<file path="config.mk">
export PLATFORM = asap7
export DESIGN_NAME = md_unit
export DESIGN_NICKNAME = d
export VERILOG_FILES = /design/src/rtl/md_unit.sv
export SDC_FILE = /design/constraint.sdc
export NUM_CORES = 1
export LEC_CHECK = 0
export BUFFER_PORTS_ARGS = -buffer_cell BUFx2_ASAP7_75t_R
export CAP_MARGIN = 5
export CORE_MARGIN = 1
export CORE_UTILIZATION = 50
export CORNER = WC
export DETAILED_ROUTE_END_ITERATION = 7
export GPL_TIMING_DRIVEN = 0
export PLACE_DENSITY = 0.72
export SLEW_MARGIN = 20
export SYNTH_ARGS = -nofsm -noshare
export SYNTH_HDL_FRONTEND = slang
export SYNTH_SLANG_ARGS = --single-unit
</file>
<file path="constraint.sdc">
# times in ps, capacitances in fF
create_clock -name clk -period 1730 [get_ports clk]
set_input_delay 86.5 -clock clk [delete_from_list [all_inputs] [get_ports clk]]
set_output_delay 86.5 -clock clk [all_outputs]
set_load 1 [all_outputs]
</file>
<file path="src/rtl/md_unit.sv">
// Iterative multiply/divide unit holding the HI/LO registers for the EX stage.
// MULT/MULTU/DIV/DIVU run over several cycles on operand magnitudes and apply
// a sign fixup at the end. MTHI/MTLO write HI/LO in a single edge.
// Handshake: a request is taken on any rising edge where start=1, busy=0 and
// flush=0. While busy=1 every start is dropped and the pipeline must hold the
// instruction. done pulses for one cycle when new MULT/DIV results show up on
// hi/lo.
module md_unit #(
    parameter int WIDTH    = 32,
    parameter bit FAST_MUL = 1'b0
) (
    input  logic             clk,
    input  logic             rst,
    input  logic             start,
    input  logic [2:0]       op,
    input  logic [WIDTH-1:0] src_a,
    input  logic [WIDTH-1:0] src_b,
    input  logic             flush,
    output logic             busy,
    output logic             done,
    output logic [WIDTH-1:0] hi,
    output logic [WIDTH-1:0] lo,
    output logic [1:0]       dbgState
);

    localparam int CW = $clog2(WIDTH) + 1;

    typedef enum logic [1:0] {
        IDLE = 2'd0,
        CALC = 2'd1,
        FIN  = 2'd2
    } state_t;

    state_t state, stateNext;

    logic [CW-1:0]      count;
    logic               isDiv;
    logic               negRes;     // quotient / product must be negated
    logic               negRem;     // remainder takes the dividend's sign
    logic [WIDTH-1:0]   rawA;       // unmodified dividend for divide-by-zero
    logic [WIDTH-1:0]   workB;      // divisor, or multiplier shifted right
    logic [2*WIDTH-1:0] mcand;      // multiplicand shifted left
    logic [2*WIDTH-1:0] acc;        // product, or {remainder, quotient}

    logic               accept;
    logic               lastIter;
    logic               signA, signB;
    logic [WIDTH-1:0]   magA, magB;
    logic [WIDTH:0]     remShift, diff;
    logic [2*WIDTH-1:0] prodOut;
    logic [WIDTH-1:0]   resHi, resLo;

    assign busy     = (state != IDLE);
    assign dbgState = state;
    assign accept   = (state == IDLE) && start && !flush && !op[2];
    assign lastIter = (count == CW'(WIDTH - 1)) || (FAST_MUL && !isDiv);

    // Operand magnitudes and sign flags; op[0]=0 selects the signed variants.
    always_comb begin
        signA = !op[0] && src_a[WIDTH-1];
        signB = !op[0] && src_b[WIDTH-1];
        magA  = signA ? (~src_a + 1'b1) : src_a;
        magB  = signB ? (~src_b + 1'b1) : src_b;
    end

    // One restoring-division step and the signed result fixup.
    always_comb begin
        remShift = {acc[2*WIDTH-1:WIDTH], acc[WIDTH-1]};
        diff     = remShift - {1'b0, workB};
        prodOut  = negRes ? (~acc + 1'b1) : acc;
        resHi    = prodOut[2*WIDTH-1:WIDTH];
        resLo    = prodOut[WIDTH-1:0];
        if (isDiv) begin
            if (workB == '0) begin
                resHi = rawA;
                resLo = '1;
            end else begin
                resLo = negRes ? (~acc[WIDTH-1:0] + 1'b1) : acc[WIDTH-1:0];
                resHi = negRem ? (~acc[2*WIDTH-1:WIDTH] + 1'b1)
                               : acc[2*WIDTH-1:WIDTH];
            end
        end
    end

    // State register.
    always_ff @(posedge clk) begin
        if (rst) state <= IDLE;
        else     state <= stateNext;
    end

    // Next-state logic; flush returns to IDLE from any busy state.
    always_comb begin
        stateNext = state;
        case (state)
            IDLE: if (accept) stateNext = CALC;
            CALC: begin
                if (flush)         stateNext = IDLE;
                else if (lastIter) stateNext = FIN;
            end
            FIN:     stateNext = IDLE;
            default: stateNext = IDLE;
        endcase
    end

    // Datapath: operand capture, iterations, HI/LO writeback and done pulse.
    always_ff @(posedge clk) begin
        if (rst) begin
            hi     <= '0;
            lo     <= '0;
            done   <= 1'b0;
            count  <= '0;
            isDiv  <= 1'b0;
            negRes <= 1'b0;
            negRem <= 1'b0;
            rawA   <= '0;
            workB  <= '0;
            mcand  <= '0;
            acc    <= '0;
        end else begin
            done <= 1'b0;
            case (state)
                IDLE: begin
                    if (accept) begin
                        isDiv  <= op[1];
                        negRes <= signA ^ signB;
                        negRem <= signA;
                        rawA   <= src_a;
                        workB  <= magB;
                        mcand  <= {{WIDTH{1'b0}}, magA};
                        acc    <= op[1] ? {{WIDTH{1'b0}}, magA} : '0;
                        count  <= '0;
                    end else if (start && !flush && op == 3'd4) begin
                        hi <= src_a;
                    end else if (start && !flush && op == 3'd5) begin
                        lo <= src_a;
                    end
                end
                CALC: begin
                    if (!flush) begin
                        count <= count + CW'(1);
                        if (isDiv) begin
                            if (!diff[WIDTH])
                                acc <= {diff[WIDTH-1:0], acc[WIDTH-2:0], 1'b1};
                            else
                                acc <= {remShift[WIDTH-1:0], acc[WIDTH-2:0], 1'b0};
                        end else if (FAST_MUL) begin
                            acc <= {{WIDTH{1'b0}}, mcand[WIDTH-1:0]} *
                                   {{WIDTH{1'b0}}, workB};
                        end else begin
                            if (workB[0]) acc <= acc + mcand;
                            mcand <= mcand << 1;
                            workB <= workB >> 1;
                        end
                    end
                end
                FIN: begin
                    if (!flush) begin
                        hi   <= resHi;
                        lo   <= resLo;
                        done <= 1'b1;
                    end
                end
                default: ;
            endcase
        end
    end

endmodule

</file>
==> results of run 1 <==
[worst paths after layout]
| kind | end | slack, ps | cells past startpoint |
|---|---|---|---|
| setup / recovery | acc[56] | 883 | 15 |
| setup reg to reg | acc[56] | 883 | 15 |
| hold / removal | done | 5 | 3 |
| hold reg to reg | count[5] | 82 | 1 |
[layer usage]
| metal | part of all wire | vias to the layer above | wire length (um) |
|---|---|---|---|
| M4 | 0.15 | 240 | 1820 |
| M6 | 0.0014 | 2 | 16 |
| M5 | 0.031 | 16 | 362 |
| M1 | - | 11500 | - |
| M3 | 0.45 | 2799 | 5330 |
| M2 | 0.36 | 17600 | 4300 |
| M7 | 0.000085 | - | 1 |
[registers in the layout, summed over array words and instances (netlist names)]
signal and flops:
lo 32, isDiv 1, count 6, acc 64
hi 32, workB 32, done 1, negRes 1
mcand 64, rawA 32, negRem 1, dbgState 2
[area by class of cell]
class	instances	share of cell area
Sequential cell	268	0.191
Tap cell	256	0.0182
Multi-Input combinational cell	2379	0.659
Clock buffer	27	0.0181
Inverter	201	0.0215
Timing Repair Buffer	135	0.0240
Buffer	370	0.0660
Clock inverter	5	0.00217
[report_power, final]
group | total [mW] | switching [mW] | internal, mW
Sequential | 0.158 | 0.00457 | 0.153
Clock | 0.129 | 0.0565 | 0.0721
Combinational | 0.128 | 0.0626 | 0.0601
[critical path: stages (launching register included)]
cell and delay (ps):
DFFHQNx1 74, BUFx2 50, INVx1 42, FAx1 52, MAJx2 54, MAJx2 53
OA211x2 60, OA211x2 61, OA31x2 50, OAI21x1 35, AOI221x1 58, OR2x2 58
OR4x1 57, AND5x1 40, AO32x1 50, BUFx2 32
[kinds of logic after synthesis]
logic type	after synthesis
AND/OR/NAND/NOR	912
AO/OA/AOI/OAI	1028
buffers and inverters	571
adder cells (fa/ha/maj)	82
XOR/XNOR	357
flip-flops	268
[per-stage QoR]
| step | cells | worst slack (ps) | total power, mW | util | cell area (um2) |
|---|---|---|---|---|---|
| global placement | 3609 | 876 | 0.288 | 0.527 | 401 |
| finish | 3641 | 883 | 0.414 | 0.538 | 409 |
| detailed placement | 3609 | 879 | 0.288 | 0.527 | 401 |
| global route | 3641 | 868 | 0.422 | 0.538 | 409 |
| floorplan | 3218 | 970 | 0.265 | - | 384 |
| CTS | 3641 | 901 | 0.412 | 0.538 | 409 |
[layout by cell type (no fill, tap or decap), drive strengths merged, types with 3 or more instances in the layout]
cell / instances
NAND2: 201
AOI211: 81
AO221: 38
AOI221: 4
DFFHQN: 268
NAND3: 8
OA31: 9
XNOR2: 252
OA222: 3
AND5: 19
OAI21: 64
OR2: 106
AND4: 54
OAI22: 47
OA22: 19
OA21: 227
AO32: 23
AO211: 3
AO22: 11
OR3: 100
NOR2: 79
OR5: 10
OA211: 202
AO21: 252
INV: 204
OR4: 18
BUF: 532
XOR2: 105
AND2: 224
AND3: 92
AOI21: 41
MAJ: 80
==> impl_metrics.tcl, run 1 <==
set metrics [dict create \
    drt_iter0_markers 833 \
    top_usage_layer "M2" \
    crit_path_end_kind "flop" \
    grt_setup_unrepaired "no" \
    finalSetupTns_ps 0 \
    regArea_um2 78.1 \
    syn_to_final_growth_pct 6.67 \
    yosysWarnings 1 \
    synthCells 3218 \
    ys_ff_latch 268 \
    synthesis.nets 3291 \
    vias_per_cell 8.80 \
    row_count 102 \
    io_pins 139 \
    setup.worst_path.start "acc[1]" \
    cts_buffer_depth 3 \
    fmax_mhz 1180 \
    fp.dieW_um 29.7 \
    setup_viol 0 \
    port_buffers 135 \
    cp_max_fo 8 \
    r2r-start "acc[1]" \
    multi_input_area_um2 270 \
    diodes 0 \
    worst_pin_slew_ps 163 \
    overflow 0 \
    cts_tree "done" \
    ys_top_cells_by_count "BUFx2, DFFHQNx1, AO21x1" \
    hold_viol_final 0 \
    synth-main-ff-cell "DFFHQNx1" \
    yosys.area.top_type_share 0.204 \
    num_vias 32100 \
    die_y_um 29.7 \
    grt_max_degree 23 \
    final_nets 3446 \
    dp_hpwl_um 9590 \
    routed_wl_um 11800 \
    ys_types 39 \
    cts-hold-fix-buffers 0 \
    status "finished, final reports clean" \
    synth_fa_ha_area_frac 0.0284 \
    drt-pass1-iter-count 5 \
    n_fill_cell 4233 \
    grt_pass1_vias 26500 \
    p_per_area_nw_per_um2 1010 \
    min_from "flush" \
    hold_ws_ps 5.27 \
    yosysSeqAreaShare 0.204 \
    synthTopCellsByArea "DFFHQNx1, XNOR2x2, BUFx2" \
    grtUsagem3 0.296 \
    maxSlewHeadroom 0.491 \
    cts_setup_buffers 0 \
    gp_congestion 0.678 \
    clock-sinks 268 \
    use_m2 0.373 \
    core-area_um2 761 \
    die_area_um2 882 \
    cp.required_ps 1847 \
    cts_root_buf "BUFx8" \
    crit_type "flop to flop" \
    start_kind "flop" \
    period_share 0.490 \
    yosysMostFrequentCell "BUFx2" \
    clk_latency_ps 133 \
    worst_ep_arrival_time_ps 964 \
    grt_use_m4 0.0488 \
    ir_worst_vdd_mv 0.632 \
    synth_top_area_cell "DFFHQNx1" \
    hold_path_class "input port to flop" \
    synth_comb_area_leader "compound AO/OA/AOI/OAI gates" \
    maxCapViolCount 0 \
    cts.repair.resized 0 \
    avgSynthCellArea_um2 0.119 \
    leakage_nw 5990 \
    initial_core_util 0.504 \
    cts-buffers-inserted 18 \
    cts-htree-levels 1 \
    synth_simple_gate_area_frac 0.215 \
    cts.reportedPaths.clkPinSlew_ps 26 \
    grt_pass1_wl_um 16600 \
    drive_above_1_share 0.522 \
    fin_worst_skew_ps 17.5 \
    grt_use_total 0.154 \
    drcViolationCount 0 \
    synth_compound_area_frac 0.311 \
    min_period_ps 847 \
    ys_async_sr_fraction 0 \
    antenna_left 0 \
    wire_per_inst_um 3.25 \
    synth-xor-area-share 0.149 \
    syn_area_um2 384 \
    finalMaxSlewViolations 0 \
]
Note: power is estimated with default switching activity, not from simulation.
==> inputs of run 2 (changes only) <==
- ABC_AREA: default -> 1
- PLACE_DENSITY: 0.72 -> 0.75
- clock period: 1730 -> 730 ps (I/O delays scaled with it)
==> run 2 against run 1 <==
The flow now finishes with violations (hold timing). Flip-flop and latch count unchanged. Non-clock buffer count shrank 62. First-iteration DRC count down 22%. Critical path type unchanged. Largest cell class unchanged. Largest power group unchanged.
==> impl_metrics.tcl, run 2 <==
set metrics [dict create \
    drcViolationCount 0 \
    maxCapViolCount 0 \
    cp_max_fo 10 \
    m2Wirelength_um 4280 \
    fp.dieW_um 31.1 \
    ys_top_cells_by_count "INVx1, AOI21x1, AO21x1" \
    ys_async_sr_fraction 0 \
    cts-buffers-inserted 19 \
    grt_setup_unrepaired "no" \
    comb_power_share 0.349 \
    grt_pass1_vias 31400 \
    syn_to_final_growth_pct 7.62 \
    drt_iter0_markers 650 \
    min_period_ps 704 \
    hold_ws_ps -0.394 \
    core-area_um2 839 \
    avgSynthCellArea_um2 0.110 \
    yosysMostFrequentCell "INVx1" \
    finalSetupTns_ps 0 \
    yosysSeqAreaShare 0.185 \
    finalMaxSlewViolations 0 \
    placed_area_um2 441 \
    clk_latency_ps 138 \
    cts-htree-levels 1 \
    syn_area_um2 424 \
    p_switching_mw 0.367 \
    die_area_um2 968 \
    hold_viol_final 1 \
    synthTopCellsByArea "DFFHQNx1, AOI21x1, OAI21x1" \
    start_kind "flop" \
    drive_above_1_share 0.315 \
    design_area_um2 456 \
    final_nets 4179 \
    period_share 0.965 \
    failed_checks "hold timing" \
    mostFrequentLayoutCells "INVx1, BUFx2, AOI21x1, AO21x1, NAND2x1" \
    grt_pass1_wl_um 18900 \
    grt_use_total 0.161 \
    top_regs "acc x64, mcand x64" \
    num_vias 36600 \
    wl_m3_um 6500 \
    gp_congestion 0.700 \
    cts_root_buf "BUFx8" \
    wire_per_inst_um 3.07 \
    status "complete, but fails checks" \
    grt_max_degree 22 \
    worst_ep_arrival_time_ps 805 \
    synthesis.nets 3935 \
    vias_per_cell 8.33 \
    diodes 0 \
    crit_type "flop to flop" \
    p_int_mw 0.660 \
    cts_tree "done" \
    final_common_cell "INVx1" \
    cts.reportedPaths.clkPinSlew_ps 26 \
    ir_worst_vdd_mv 1.47 \
    worst_pin_slew_ps 181 \
    routed_wl_um 13400 \
    initial_core_util 0.505 \
    maxSlewHeadroom 0.436 \
    hold_path_class "input port to flop" \
    cts_buffer_depth 3 \
    row_count 107 \
    top_layer_used "M7" \
    crit_path_end_kind "flop" \
    antenna_left 0 \
    yosys.area.top_type_share 0.185 \
    clkPwrFrac 0.282 \
    drt-pass1-iter-count 7 \
    seq_power_share 0.368 \
    ys_ff_latch 268 \
    p_per_area_nw_per_um2 2270 \
    overflow 0 \
    fin_worst_skew_ps 16.8 \
    synthCells 3862 \
    ys_types 47 \
    fmax_mhz 1420 \
    dp_hpwl_um 11200 \
    leakage_nw 6350 \
    synth-main-ff-cell "DFFHQNx1" \
    clock-sinks 268 \
    p_sw_frac 0.355 \
    yosysWarnings 1 \
    setup_viol 0 \
    die_y_um 31.1 \
    port_buffers 136 \
    m4_length_um 2070 \
    final_util 0.543 \
    synth_top_area_cell "DFFHQNx1" \
    cp.required_ps 831 \
    io_pins 139 \
]
## run 2: changes by cell type after synthesis, moves of 80 or more
| cell | before | now |
|---|---|---|
| AOI211x1 | 81 | 1 |
| AOI21x1 | 41 | 389 |
| OAI21x1 | 64 | 290 |
| OA211x2 | 202 | 10 |
| BUFx2 | 367 | 175 |
| INVx1 | 201 | 526 |
| AO21x1 | 252 | 381 |
| NOR2x1 | 79 | 281 |
| NAND2x1 | 201 | 347 |
| OR2x2 | 106 | 12 |
| XNOR2x2 | 248 | 43 |
## run 2: power by group through the flow
stage | clock network, mW | logic, mW | registers, mW
CTS | 0.289 | 0.354 | 0.381
global route | 0.301 | 0.371 | 0.381
floorplan | 0 | 0.286 | 0.389
finish | 0.292 | 0.361 | 0.381
global placement | 0 | 0.346 | 0.392
detailed placement | 0 | 0.347 | 0.392
## run 2: area by class of cell
cell class	count	area, um2
Fill cell	4636	383
Multi-Input combinational cell	2836	304
Sequential cell	268	78.1
Inverter	538	23.8
Buffer	220	18.2
Timing Repair Buffer	223	16.3
Tap cell	268	7.81
Clock buffer	24	6.15
Clock inverter	10	1.94
## run 2: logic make-up after synthesis
kind of cell / share of synthesized area
fa+ha+maj: 0.0196
xor+xnor: 0.0871
buf+inv: 0.0990
flops: 0.185
compound gates: 0.362
simple gates: 0.248
## run 2: final timing paths
path | start | endpoint | slack (ps) | depth (start not counted)
hold / removal | flush | done | -0.4 | 4
setup / recovery | acc[31] | acc[44] | 26 | 18
hold reg to reg | lo[12] | lo[12] | 90 | 1
setup reg to reg | acc[31] | acc[44] | 26 | 18
## run 2: metal layers
metal,GRT usage,up-vias
M7,0,-
M6,0.000386,2
M5,0.0403,28
M4,0.0587,436
M3,0.335,3086
M2,0.348,19800
M1,-,13200
## run 2: metrics by stage
stage	setup slack (ps)	total power [mW]	instances
2_1_floorplan	99.4	0.675	3862
6_report	25.7	1.03	4387
4_1_cts	3.22	1.02	4385
3_5_place_dp	0.956	0.739	4266
3_3_place_gp	4.58	0.737	4266
5_1_grt	2.36	1.05	4387
## run 2: repair_timing
| action | in CTS | in global routing |
|---|---|---|
| setup buffers | 0 | 1 |
| resized for setup | 1 | 4 |
| hold buffers | 85 | 1 |
| endpoints found under the setup margin | 26 | 47 |
| pin swaps | 0 | 1 |
| endpoints found under the hold margin | 77 | 1 |
## run 2: worst max-delay path, cell delays in order, from the launching register on
cell and delay [ps]:
DFFHQNx1 75, BUFx2 59, INVx4 36, NOR2x1 31, FAx1 56, NAND3x1 26, AOI21x1 45, NAND2x2 26
AOI21x1 36, OAI21x1 39, INVx2 19, OAI21x1 17, NAND2x1 28, BUFx6f 44, BUFx12f 38, NAND2x1 18
AOI21x1 21, OAI21x1 19, AOI21x1 20
==> inputs of run 3 (changes only) <==
- CAP_MARGIN: 5 -> default
- PLACE_DENSITY: 0.75 -> 0.81
- SETUP_SLACK_MARGIN: default -> 50.0
==> run 3 against run 2 <==
The flow still finishes with violations (hold timing). Clock-buffer cell count up 1. Clock skew down 1.2 ps. Register-to-register slack better by 36 ps. Combinational power about the same. Setup slack better by 36 ps. Via count down 0.28%. Design area about the same. Die area unchanged. Global-route usage down 0.28 points. Sequential power about the same. First-iteration DRC count up 31%. Critical path type unchanged.
==> impl_metrics.tcl, run 3 (same netlist as run 2, synthesis figures left out) <==
set metrics [dict create \
    drt_iter0_markers 852 \
    cts-htree-levels 1 \
    cts_tree "done" \
    cp_max_fo 10 \
    r2r-start "workB[23]" \
    overflow 0 \
    clock-sinks 268 \
    p_per_area_nw_per_um2 2300 \
    hold_viol_final 2 \
    crit_path_end_kind "flop" \
    antenna_left 0 \
    r2r_cells 9 \
    start_kind "flop" \
    initial_core_util 0.505 \
    crit_path_end "lo[1]" \
    setup_viol 0 \
    worst_ep_arrival_time_ps 769 \
    wire_per_inst_um 3.01 \
    fmax_mhz 1500 \
    setup.worst_path.start "workB[23]" \
    grt_use_m4 0.0572 \
    num_vias 36500 \
    gp_congestion 0.736 \
    vias_per_cell 8.32 \
    grtUsagem3 0.329 \
    m4_length_um 2100 \
    drive_above_1_share 0.315 \
    syn_to_final_growth_pct 7.56 \
    cts.reportedPaths.clkPinSlew_ps 24 \
    hold_path_class "input port to flop" \
    grt_use_total 0.158 \
    io_pins 139 \
    hold_ws_ps -1.74 \
    routed_wl_um 13200 \
    dp_hpwl_um 11000 \
    core-area_um2 839 \
    fp.dieW_um 31.1 \
    setup_ws_ps 61.3 \
    grt_pass1_wl_um 18700 \
    top_usage_layer "M2" \
    grt_max_degree 22 \
    rr_endpoint "lo[1]" \
    crit_type "flop to flop" \
    use_m2 0.335 \
    cts_buffer_depth 3 \
    fin_worst_skew_ps 15.6 \
    leakage_nw 6370 \
    maxCapViolCount 0 \
    multi_input_area_um2 304 \
    port_buffers 136 \
    grt_pass1_vias 31800 \
    mostFrequentLayoutCells "INVx1, BUFx2, AOI21x1, AO21x1, NAND2x1" \
    clk_latency_ps 137 \
    pre_cts_ws_ps -6.32 \
    row_count 107 \
    worst_pin_slew_ps 173 \
    maxSlewHeadroom 0.459 \
    m2Wirelength_um 4030 \
    status "complete, but fails checks" \
    drcViolationCount 0 \
    min_period_ps 669 \
    diodes 0 \
    grt_setup_unrepaired "yes" \
    cts-buffers-inserted 19 \
    n_fill_cell 4381 \
    drt-pass1-iter-count 6 \
    cp.required_ps 830 \
    top_regs "acc x64, mcand x64" \
    final_common_cell "INVx1" \
    period_share 0.916 \
    die_y_um 31.1 \
    failed_checks "hold timing" \
    wl_m3_um 6370 \
    cts_root_buf "BUFx8" \
    die_area_um2 968 \
    final_nets 4176 \
    ir_worst_vdd_mv 1.94 \
    timing.reg2reg.setup_slack_ps 61 \
    finalMaxSlewViolations 0 \
    regArea_um2 78.2 \
]
run 3: changes by cell type in the layout (fill, tap and decap cells not counted), moves of 2 or more:
cell,delta
BUFx2,-8
INVx6,+3
BUFx3,+2
CKINVDCx5p33,-2
CKINVDCx6p67,-2
run 3: repair_timing:
action | CTS | global route
cloned | 0 | 1
resized for setup | 8 | 9
pin swaps | 1 | 7
setup endpoints to repair | 118 | 60
hold buffers | 72 | 0
setup buffers | 1 | 10
hold endpoints to repair | 76 | 0
run 3: metrics by stage:
step	std cells	area (um2)	util	setup TNS (ps)	power (mW)
floorplan	3862	424	-	0	0.675
global placement	4266	441	0.526	0	0.736
detailed placement	4266	441	0.526	-50.1	0.738
CTS	4372	455	0.542	0	1.03
global route	4383	456	0.543	0	1.06
finish	4383	456	0.543	0	1.05
run 3: cell type report:
type | count | area share
Buffer | 220 | 0.0402
Clock inverter | 8 | 0.00240
Multi-Input combinational cell | 2836 | 0.666
Inverter | 538 | 0.0523
Timing Repair Buffer | 220 | 0.0353
Tap cell | 268 | 0.0172
Sequential cell | 268 | 0.172
Clock buffer | 25 | 0.0147
run 3: worst min-delay path by stage:
stage | cells after the start | slack, ps | from | to
after floorplan | 2 | 51 | src_a[6] | rawA[6]
after global placement | 1 | 90 | lo[12] | lo[12]
after detailed placement | 1 | 88 | lo[24] | lo[24]
after CTS | 6 | 0.08 | src_b[30] | workB[30]
after global routing | 5 | -0.2 | src_a[28] | acc[28]
final | 4 | -2 | src_b[31] | negRes
run 3: report_power, final:
part | total, mW | switching, mW | internal [mW]
sequential | 0.380 | 0.0148 | 0.365
clock | 0.302 | 0.145 | 0.157
combinational | 0.364 | 0.206 | 0.152
run 3: layer usage:
layer	share of wire	vias up
M7	0	-
M6	0.0039	0
M5	0.049	16
M4	0.16	427
M3	0.48	3228
M2	0.31	19500
M1	-	13200
run 3: worst max-delay path, cell delays in order, from the launching register on:
cell and delay, ps:
DFFHQNx1 128, AND4x1 59, AND2x2 33, AND3x1 69, NAND2x1 73, NOR2x1 84
INVx1 53, BUFx2 58, AO21x1 43, AOI221x1 26
